--- config.mk ---
export PLATFORM = ihp-sg13g2
export DESIGN_NAME = req_agent
export DESIGN_NICKNAME = d
export VERILOG_FILES = /design/src/rtl/arb_pkg.sv /design/src/rtl/req_chan.sv /design/src/rtl/req_agent.sv
export SDC_FILE = /design/constraint.sdc
export NUM_CORES = 1
export LEC_CHECK = 0
export ABC_AREA = 1
export BUFFER_PORTS_ARGS = -buffer_cell sg13g2_buf_4
export CORE_AREA = 35 35 135 138
export DETAILED_ROUTE_END_ITERATION = 6
export DIE_AREA = 0 0 170 173
export PLACE_DENSITY = 0.77
export SYNTH_ARGS = -nofsm -noshare
export SYNTH_HDL_FRONTEND = slang
export SYNTH_SLANG_ARGS = --single-unit
export TNS_END_PERCENT = 1
--- constraint.sdc ---
create_clock -name clk -period 1.55 [get_ports clk]
set_input_delay 0.0775 -clock clk [delete_from_list [all_inputs] [get_ports clk]]
set_output_delay 0.0775 -clock clk [all_outputs]
set_load 0.1 [all_outputs]
--- src/rtl/arb_pkg.sv ---
// arb_pkg: shared defaults for the request agent and its channel slices
package arb_pkg;
   localparam int N_DEF            = 8;
   localparam int CH_W_DEF         = $clog2(N_DEF);
   localparam int CNT_W_DEF        = 4;
   localparam int STARVE_LIMIT_DEF = 16;
endpackage

--- src/rtl/req_chan.sv ---
// req_chan: one channel slice (pending counter, optional wait counter, req bit); macro REQ_AGENT_STARVE_EN
module req_chan
   import arb_pkg::*;
#(
   parameter int CNT_W        = CNT_W_DEF,
   parameter int STARVE_LIMIT = STARVE_LIMIT_DEF
) (
   input  logic clk,
   input  logic rst,
   input  logic inc,
   input  logic dec,
   output logic req,
   output logic full,
   output logic starve
);
   logic [CNT_W-1:0] pending;
   assign req  = pending != '0;
   assign full = &pending;
   // pending count: accept and grant in the same cycle cancel out
   always_ff @(posedge clk) begin
      if (rst) pending <= '0;
      else if (inc && !dec) pending <= pending + 1'b1;
      else if (dec && !inc) pending <= pending - 1'b1;
   end
`ifdef REQ_AGENT_STARVE_EN
   localparam int WAIT_W = $clog2(STARVE_LIMIT + 1);
   localparam logic [WAIT_W-1:0] LIMIT = WAIT_W'(STARVE_LIMIT);
   logic [WAIT_W-1:0] wait_cnt;
   assign starve = wait_cnt >= LIMIT;
   // wait counter: counts ungranted request cycles, saturating at the limit
   always_ff @(posedge clk) begin
      if (rst || !req || dec) wait_cnt <= '0;
      else if (wait_cnt < LIMIT) wait_cnt <= wait_cnt + 1'b1;
   end
`else
   assign starve = 1'b0;
`endif
endmodule

--- src/rtl/req_agent.sv ---
// req_agent: per-channel job queueing toward a round-robin arbiter with grant checking; macro REQ_AGENT_STARVE_EN
module req_agent
   import arb_pkg::*;
#(
   parameter int N            = N_DEF,
   parameter int CNT_W        = CNT_W_DEF,
   parameter int STARVE_LIMIT = STARVE_LIMIT_DEF
) (
   input  logic                 clk,
   input  logic                 rst,
   input  logic                 job_valid,
   input  logic [$clog2(N)-1:0] job_ch,
   output logic                 job_ready,
   output logic [N-1:0]         req,
   input  logic [N-1:0]         grant,
   output logic                 done_valid,
   output logic [$clog2(N)-1:0] done_ch,
   output logic                 err_onehot,
   output logic                 err_spurious,
   output logic [N-1:0]         starve
);
   localparam int CH_W = $clog2(N);
   logic [N-1:0]    full;
   logic            one_hot, hit, grant_ok, multi;
   logic [CH_W-1:0] gidx;
   assign job_ready = !full[job_ch];
   assign one_hot   = $onehot(grant);
   assign multi     = $countones(grant) > 1;
   assign hit       = |(grant & req);
   assign grant_ok  = one_hot && hit;
   // encode the granted index
   always_comb begin
      gidx = '0;
      for (int k = 0; k < N; k++) gidx = grant[k] ? CH_W'(k) : gidx;
   end
   genvar i;
   generate
      for (i = 0; i < N; i++) begin : g_ch
         req_chan #(.CNT_W(CNT_W), .STARVE_LIMIT(STARVE_LIMIT)) u_chan (
            .clk    (clk),
            .rst    (rst),
            .inc    (job_valid && job_ready && job_ch == CH_W'(i)),
            .dec    (grant_ok && grant[i]),
            .req    (req[i]),
            .full   (full[i]),
            .starve (starve[i])
         );
      end
   endgenerate
   // completion pulse and sticky grant-error flags
   always_ff @(posedge clk) begin
      if (rst) begin
         done_valid   <= 1'b0;
         done_ch      <= '0;
         err_onehot   <= 1'b0;
         err_spurious <= 1'b0;
      end else begin
         done_valid   <= grant_ok;
         done_ch      <= grant_ok ? gidx : done_ch;
         err_onehot   <= err_onehot | multi;
         err_spurious <= err_spurious | (one_hot && !hit);
      end
   end
endmodule
## Word-level counts from Yosys, hierarchy flattened

Index checks and enable logic that the tools add are counted.
W data, S select, Z words.

| word-level totals | value |
|---|---|
| register bits after elaboration | 38 |
| bits of input ports | 14 |
| output and inout bits | 23 |

| cells by class | value |
|---|---|
| add/sub/neg operators | 30 |
| $lt $le $gt $ge | 2 |
| eq/ne operators | 8 |
| muxes and demuxes | 25 |
| bitwise operators | 3 |
| reductions and logical operators | 79 |

Operator list:

| cell | count |
|---|---|
| $mux W4 | 16 |
| $logic_and A1 B1 Y1 | 35 |
| $add A4 B1 Y4 const B | 8 |
| $reduce_and A4 Y1 | 8 |
| $reduce_bool A4 Y1 | 8 |
| $sub A4 B1 Y4 const B | 8 |
| $logic_not A1 Y1 | 18 |
| $add A1 B1 Y2 | 8 |
| $reduce_bool A2 Y1 | 8 |
| $add A2 B2 Y3 | 4 |
| $eq A3 B3 Y1 const B | 4 |
| $mux W3 | 4 |
| $add A3 B3 Y4 | 2 |
| $and A8 B8 Y8 | 1 |
| $reduce_or A8 Y1 | 1 |
| $eq A3 B2 Y1 const B | 2 |
| $eq A4 B1 Y1 const B | 1 |
| $gt A4 B1 Y1 const B | 1 |
| $lt A3 B4 Y1 const B | 1 |
| $mux W2 | 2 |
| $bmux W1 S3 | 1 |
| $eq A3 B1 Y1 const B | 1 |
| $logic_not A3 Y1 | 1 |
| $mux W1 | 2 |
| $or A1 B1 Y1 | 2 |

## Longest topological paths before layout

| logic depth | value |
|---|---|
| word-level depth | 10 |
| depth in mapped cells | 27 |

## Modules after synthesis

A second synthesis with hierarchy kept.

| second synthesis, totals | value |
|---|---|
| cells, all modules | 483 |
| area total of the unflattened synthesis | 5633.3 µm² |

Modules (own cells, without submodules):

| module | times used | cells an instance | area an instance (µm²) |
|---|---|---|---|
| req_chan | 8 | 45 | 544.3 |
| req_agent | 1 | 123 | 1279.1 |

## Least setup slack after synthesis

OpenSTA, ideal clock, no wires.

| path | value |
|---|---|
| path type | flip-flop to flip-flop |
| from | register g_ch[2].u_chan.pending[1] |
| to | register g_ch[1].u_chan.pending[3] |
| arrival | 2.211 ns |
| slack | -0.792 ns |
| stages on the path, launching flop included | 15 |
| buffers on the path | 0 |
| period minus slack after synthesis | 2.342 ns |
| path through | dfrbpq_1 -> inv_1 -> nor3_1 -> nand3_1 -> nand3_1 -> o21ai_1 -> nand2_1 -> nor3_1 -> nor2b_2 -> nor2_2 -> a21oi_1 -> nand2_1 -> nand2_1 -> xnor2_1 -> a21oi_1 |

| on the way | value |
|---|---|
| longest elaborated chain between the ends | 9 |

RTL lines:

| item | RTL line | source |
|---|---|---|
| start, declared | req_chan.sv:16 | `logic [CNT_W-1:0] pending;` |
| start signal, assigned | req_chan.sv:22 | `else if (inc && !dec) pending <= pending + 1'b1;` |
| start signal, assigned | req_chan.sv:23 | `else if (dec && !inc) pending <= pending - 1'b1;` |
| $reduce_and A4 Y1 * | req_chan.sv:18 | `assign full = &pending;` |
| $bmux W1 S3 * | req_agent.sv:26 | `assign job_ready = !full[job_ch];` |
| $mux W1 (implied by the code) * | req_agent.sv:26 |  |
| $logic_not A1 Y1 * | req_agent.sv:26 |  |
| net job_ready | req_agent.sv:13 | `output logic job_ready,` |
| $logic_and A1 B1 Y1 * (2 in a row) | req_agent.sv:42 | `.inc (job_valid && job_ready && job_ch == CH_W'(i)),` |
| $logic_not A1 Y1 | req_chan.sv:23 |  |
| $logic_and A1 B1 Y1 | req_chan.sv:23 |  |
| $reduce_bool A2 Y1 (no source line) | -- |  |
| end signal, assigned | req_chan.sv:22 |  |
| end signal, assigned | req_chan.sv:23 |  |
| end, declared | req_chan.sv:16 |  |

Mark *: on every way through the listed nets, which the timed path passes. The rest lies on a longest branch. The select of a mux whose other input is x is not followed.
A chain may end at the register's enable or synchronous reset.

## Worst setup path after layout

| path | value |
|---|---|
| from | input port grant[1] |
| to | register g_ch[7].u_chan.pending[3] |

| on the way | value |
|---|---|
| longest elaborated chain between the ends | 9 |

RTL lines:

| item | RTL line | source |
|---|---|---|
| start, declared | req_agent.sv:15 | `input logic [N-1:0] grant,` |
| $add A1 B1 Y2 (implied by the code) | req_agent.sv:27 | `assign one_hot = $onehot(grant);` |
| $add A2 B2 Y3 (implied by the code) | req_agent.sv:27 |  |
| $add A3 B3 Y4 (implied by the code) | req_agent.sv:27 |  |
| $eq A4 B1 Y1 | req_agent.sv:27 |  |
| $logic_and A1 B1 Y1 * | req_agent.sv:30 | `assign grant_ok = one_hot && hit;` |
| $logic_and A1 B1 Y1 * | req_agent.sv:43 | `.dec (grant_ok && grant[i]),` |
| $logic_not A1 Y1 | req_chan.sv:22 |  |
| $logic_and A1 B1 Y1 | req_chan.sv:22 |  |
| $mux W4 or $reduce_bool A2 Y1 (tied branches) | -- |  |
| end signal, assigned | req_chan.sv:22 |  |
| end signal, assigned | req_chan.sv:23 |  |
| end, declared | req_chan.sv:16 |  |

Every way passes the cells marked *; elsewhere a longest branch is shown, timed or not.

==> results.md <==
- Most frequent CP cell: nand2_2
- GRT Total Usage: 5.43%
- Slew Limit Fails: 0
- Largest net degree at the start of global routing: 9
- Post-synthesis cell count: 423
- CP Capture Type: flop
- Die Y: 173 um
- Fin crit share: 114%
- Placed Cells: 592
- Share of layout cells above drive strength 1: 21.0%
- Gr ovfl total: 0
- Crit path DAT: 1.88 ns
- Comb power frac: 42.1%
- CTS sink cnt: 38
- Proportion of synthesized area in mux cells: 0%
- Dpl cell area: 6800 um2
- Status: complete, but fails checks
- Simple-Gate Fraction of Synth Area: 30.5%
- Pins over their fanout limit: 0
- Final instance area: 7340 um2
- DRC: 0
- Seq/Total Area, Yosys: 35.4%
- Initial DRT Pass Iterations: 4
- Routed vias: 3251
- Power per cell area: 483 nW/um2
- Worst-Margin Slew: 0.231 ns
- Routed Antenna Nets: 0
- DR WL/cell: 19.2 um
- Top Ports: 37
- Vias in the first global route: 3145
- HP Class: input pin to flop
- WL final: 12.1 mm
- Ys Warns: 1
- Synth cell types: 25
- Clock transition at the registers of the reported paths: 0.04 ns
- Worst Path Required: 1.65 ns
- Fin. Hold Viols: 0
- Worst-path fanout max: 8
- Max-cap violations: 0
- Hpwl dp: 9.65 mm
- Num CTS Buffers: 9
- Initial antenna violation count: 0
- Iter 0 DRT Violations: 165
- CTS tree: built
- Row count: 26
- Cell-internal power: 2.29 mW
- Area Growth Syn to Fin: 39.7%
- Violated checks: negative setup slack
- Die Wd: 170 um
- Clk pwr share: 14.3%
- Root Buffer: buf_4
- Critical path class: input pin to flop
- Period minus WS final: 1.77 ns
- CP startpoint kind: input pin
- Nets: 638
- First-pass GRT wire length: 18.9 mm
- Main combinational cell family by area after synthesis: simple AND/OR/NAND/NOR gates
- Register share of total power: 43.6%
- Max Clock Freq: 564 MHz
- Core area: 9810 um2
- GPL Wtd Cong: 0.500
- Drt via density: 5.17
- Post-synthesis compound-gate area fraction: 16.3%
- # Taps: 0
- Die area: 29400 um2
- H-tree depth: 3
- Xor and xnor area share after synthesis: 9.12%
- Antenna cells: 0
- WP buf/inv: 3
- Starting Density: 53.6%
- Setup WS post-layout: -0.223 ns
- P_sw: 1.26 mW
- Leakage: 197 nW
- Synth Cell Area: 5250 um2
- Final setup viols: 32
- IO buf count: 28
- Final TNS setup: -4.82 ns
- Cell family with most CP delay: simple AND/OR/NAND/NOR gates
- Syn avg cell area: 12.4 um2
- Fin cells: 629
- Clock Path Buffers: 2
- Largest stage delay, worst path: 0.13 ns
- Final Core Density: 74.8%
- Yosys reg bits: 38
- RSZ-0062 raised after global routing: yes
- Switching Share: 35.5%
- VDD IR max: 5.92 mV
- Max_slew headroom: 90.8%
- Clock Latency Late Sink: 0.23 ns
- Post-Route Skew: 0.00915 ns
- CP max-delay cell: nand3_1
==> through the flow <==
| stage | worst slack, ns | total power [mW] | hold WS [ns] |
|---|---|---|---|
| floorplan | -0.716 | 2.51 | 0.130 |
| global placement | -0.249 | 2.92 | 0.222 |
| detailed placement | -0.396 | 2.96 | 0.226 |
| CTS | -0.113 | 3.51 | 0.164 |
| global route | -0.388 | 3.73 | 0.177 |
| finish | -0.223 | 3.55 | 0.177 |
==> cells in the final DEF, fill, tap and decap left out <==
cell type / n
inv_4: 2
nand4_1: 8
nor3_1: 4
nor2b_2: 9
nor3_2: 4
buf_16: 1
a22oi_1: 4
buf_4: 37
buf_2: 10
inv_2: 6
xnor2_1: 26
buf_1: 126
inv_1: 44
dfrbpq_2: 5
nand2_2: 22
a21oi_2: 10
o21ai_1: 38
tiehi: 38
nor4_1: 2
buf_8: 5
tielo: 8
nand3_1: 28
nor2_1: 26
dlygate4sd3_1: 1
nor2_2: 20
a21oi_1: 39
nand2b_1: 6
nor2b_1: 10
xor2_1: 7
dfrbpq_1: 33
and2_1: 1
nand2_1: 48
inv_8: 1
==> cell families after synthesis <==
logic type / count (synthesis)
buffers and inverters: 71
DFF: 38
other: 2
and+or+nand+nor: 188
AOI/OAI and AO/OA: 91
xor gates and xnor gates: 33
==> Yosys cell counts, drive strengths merged <==
| cell type | count | area share (%) |
|---|---|---|
| and2 | 1 | 0.17 |
| nor3 | 8 | 1.4 |
| nand2b | 6 | 1.0 |
| dfrbpq | 38 | 35 |
| tielo | 1 | 0.14 |
| xor2 | 7 | 1.9 |
| a21oi | 49 | 8.9 |
| inv | 51 | 5.4 |
| nand3 | 28 | 4.8 |
| nor4 | 2 | 0.41 |
| tiehi | 1 | 0.14 |
| nand2 | 70 | 10 |
| a22oi | 4 | 0.83 |
| nor2 | 46 | 7.0 |
| nand4 | 8 | 1.7 |
| o21ai | 38 | 6.6 |
| nor2b | 19 | 3.8 |
| xnor2 | 26 | 7.2 |
| buf | 20 | 3.1 |
==> worst register-to-register path: cells and delay by family (launching register included) <==
kind                   cells  stage delay (ns)
AND/OR/NAND/NOR           11             1.03
AO/OA/AOI/OAI              2             0.21
flip-flops                 1             0.18
buffers and inverters      2             0.18
==> path summary, 6_finish.rpt <==
kind,cells past startpoint,end,startpoint,slack [ns]
max,25,g_ch[7].u_chan.pending[3],grant[1],-0.22
min,5,done_ch[0],grant[5],0.18
max reg2reg,15,g_ch[7].u_chan.pending[3],g_ch[6].u_chan.pending[2],-0.15
min reg2reg,2,done_ch[2],done_ch[2],0.29
==> area by class of cell <==
cell class                 instances  area [um2]
multi-input combinational        312        3090
fill                             482        2470
sequential                        38        1870
timing repair buffer             166        1550
tie                               46         334
inverter                          51         312
clock buffer                      14         167
clock inverter                     2        10.9
==> layer usage <==
| metal | wire length (um) | vias up | GRT usage [%] | part of all wire [%] |
|---|---|---|---|---|
| Metal1 | - | 1759 | - | - |
| Metal2 | 6980 | 1413 | 14.6 | 58 |
| Metal3 | 4550 | 79 | 7.59 | 38 |
| Metal4 | 530 | 0 | 0.191 | 4.4 |
| Metal5 | 0 | - | 0 | 0 |
==> flip-flops by register name (all words and copies together), names as in the netlist <==
name                 count
g_ch.u_chan.pending     32
done_ch                  3
done_valid               1
err_onehot               1
err_spurious             1
==> power groups by stage <==
stage          combinational, mW  clock [mW]  sequential, mW
2_1_floorplan              0.869           0            1.65
3_3_place_gp                1.37           0            1.56
3_5_place_dp                1.40           0            1.56
4_1_cts                     1.44       0.524            1.54
5_1_grt                     1.61       0.562            1.55
6_report                    1.49       0.508            1.55
==> timing repair <==
action | CTS | global route
hold endpoints to repair | 3 | 0
gates resized for setup | 13 | 30
setup buffers | 7 | 13
hold buffers | 1 | 0
pin swaps | 9 | 33
setup endpoints to repair | 31 | 36
gates cloned | 0 | 0
Note: power is estimated with default switching activity, not from simulation.
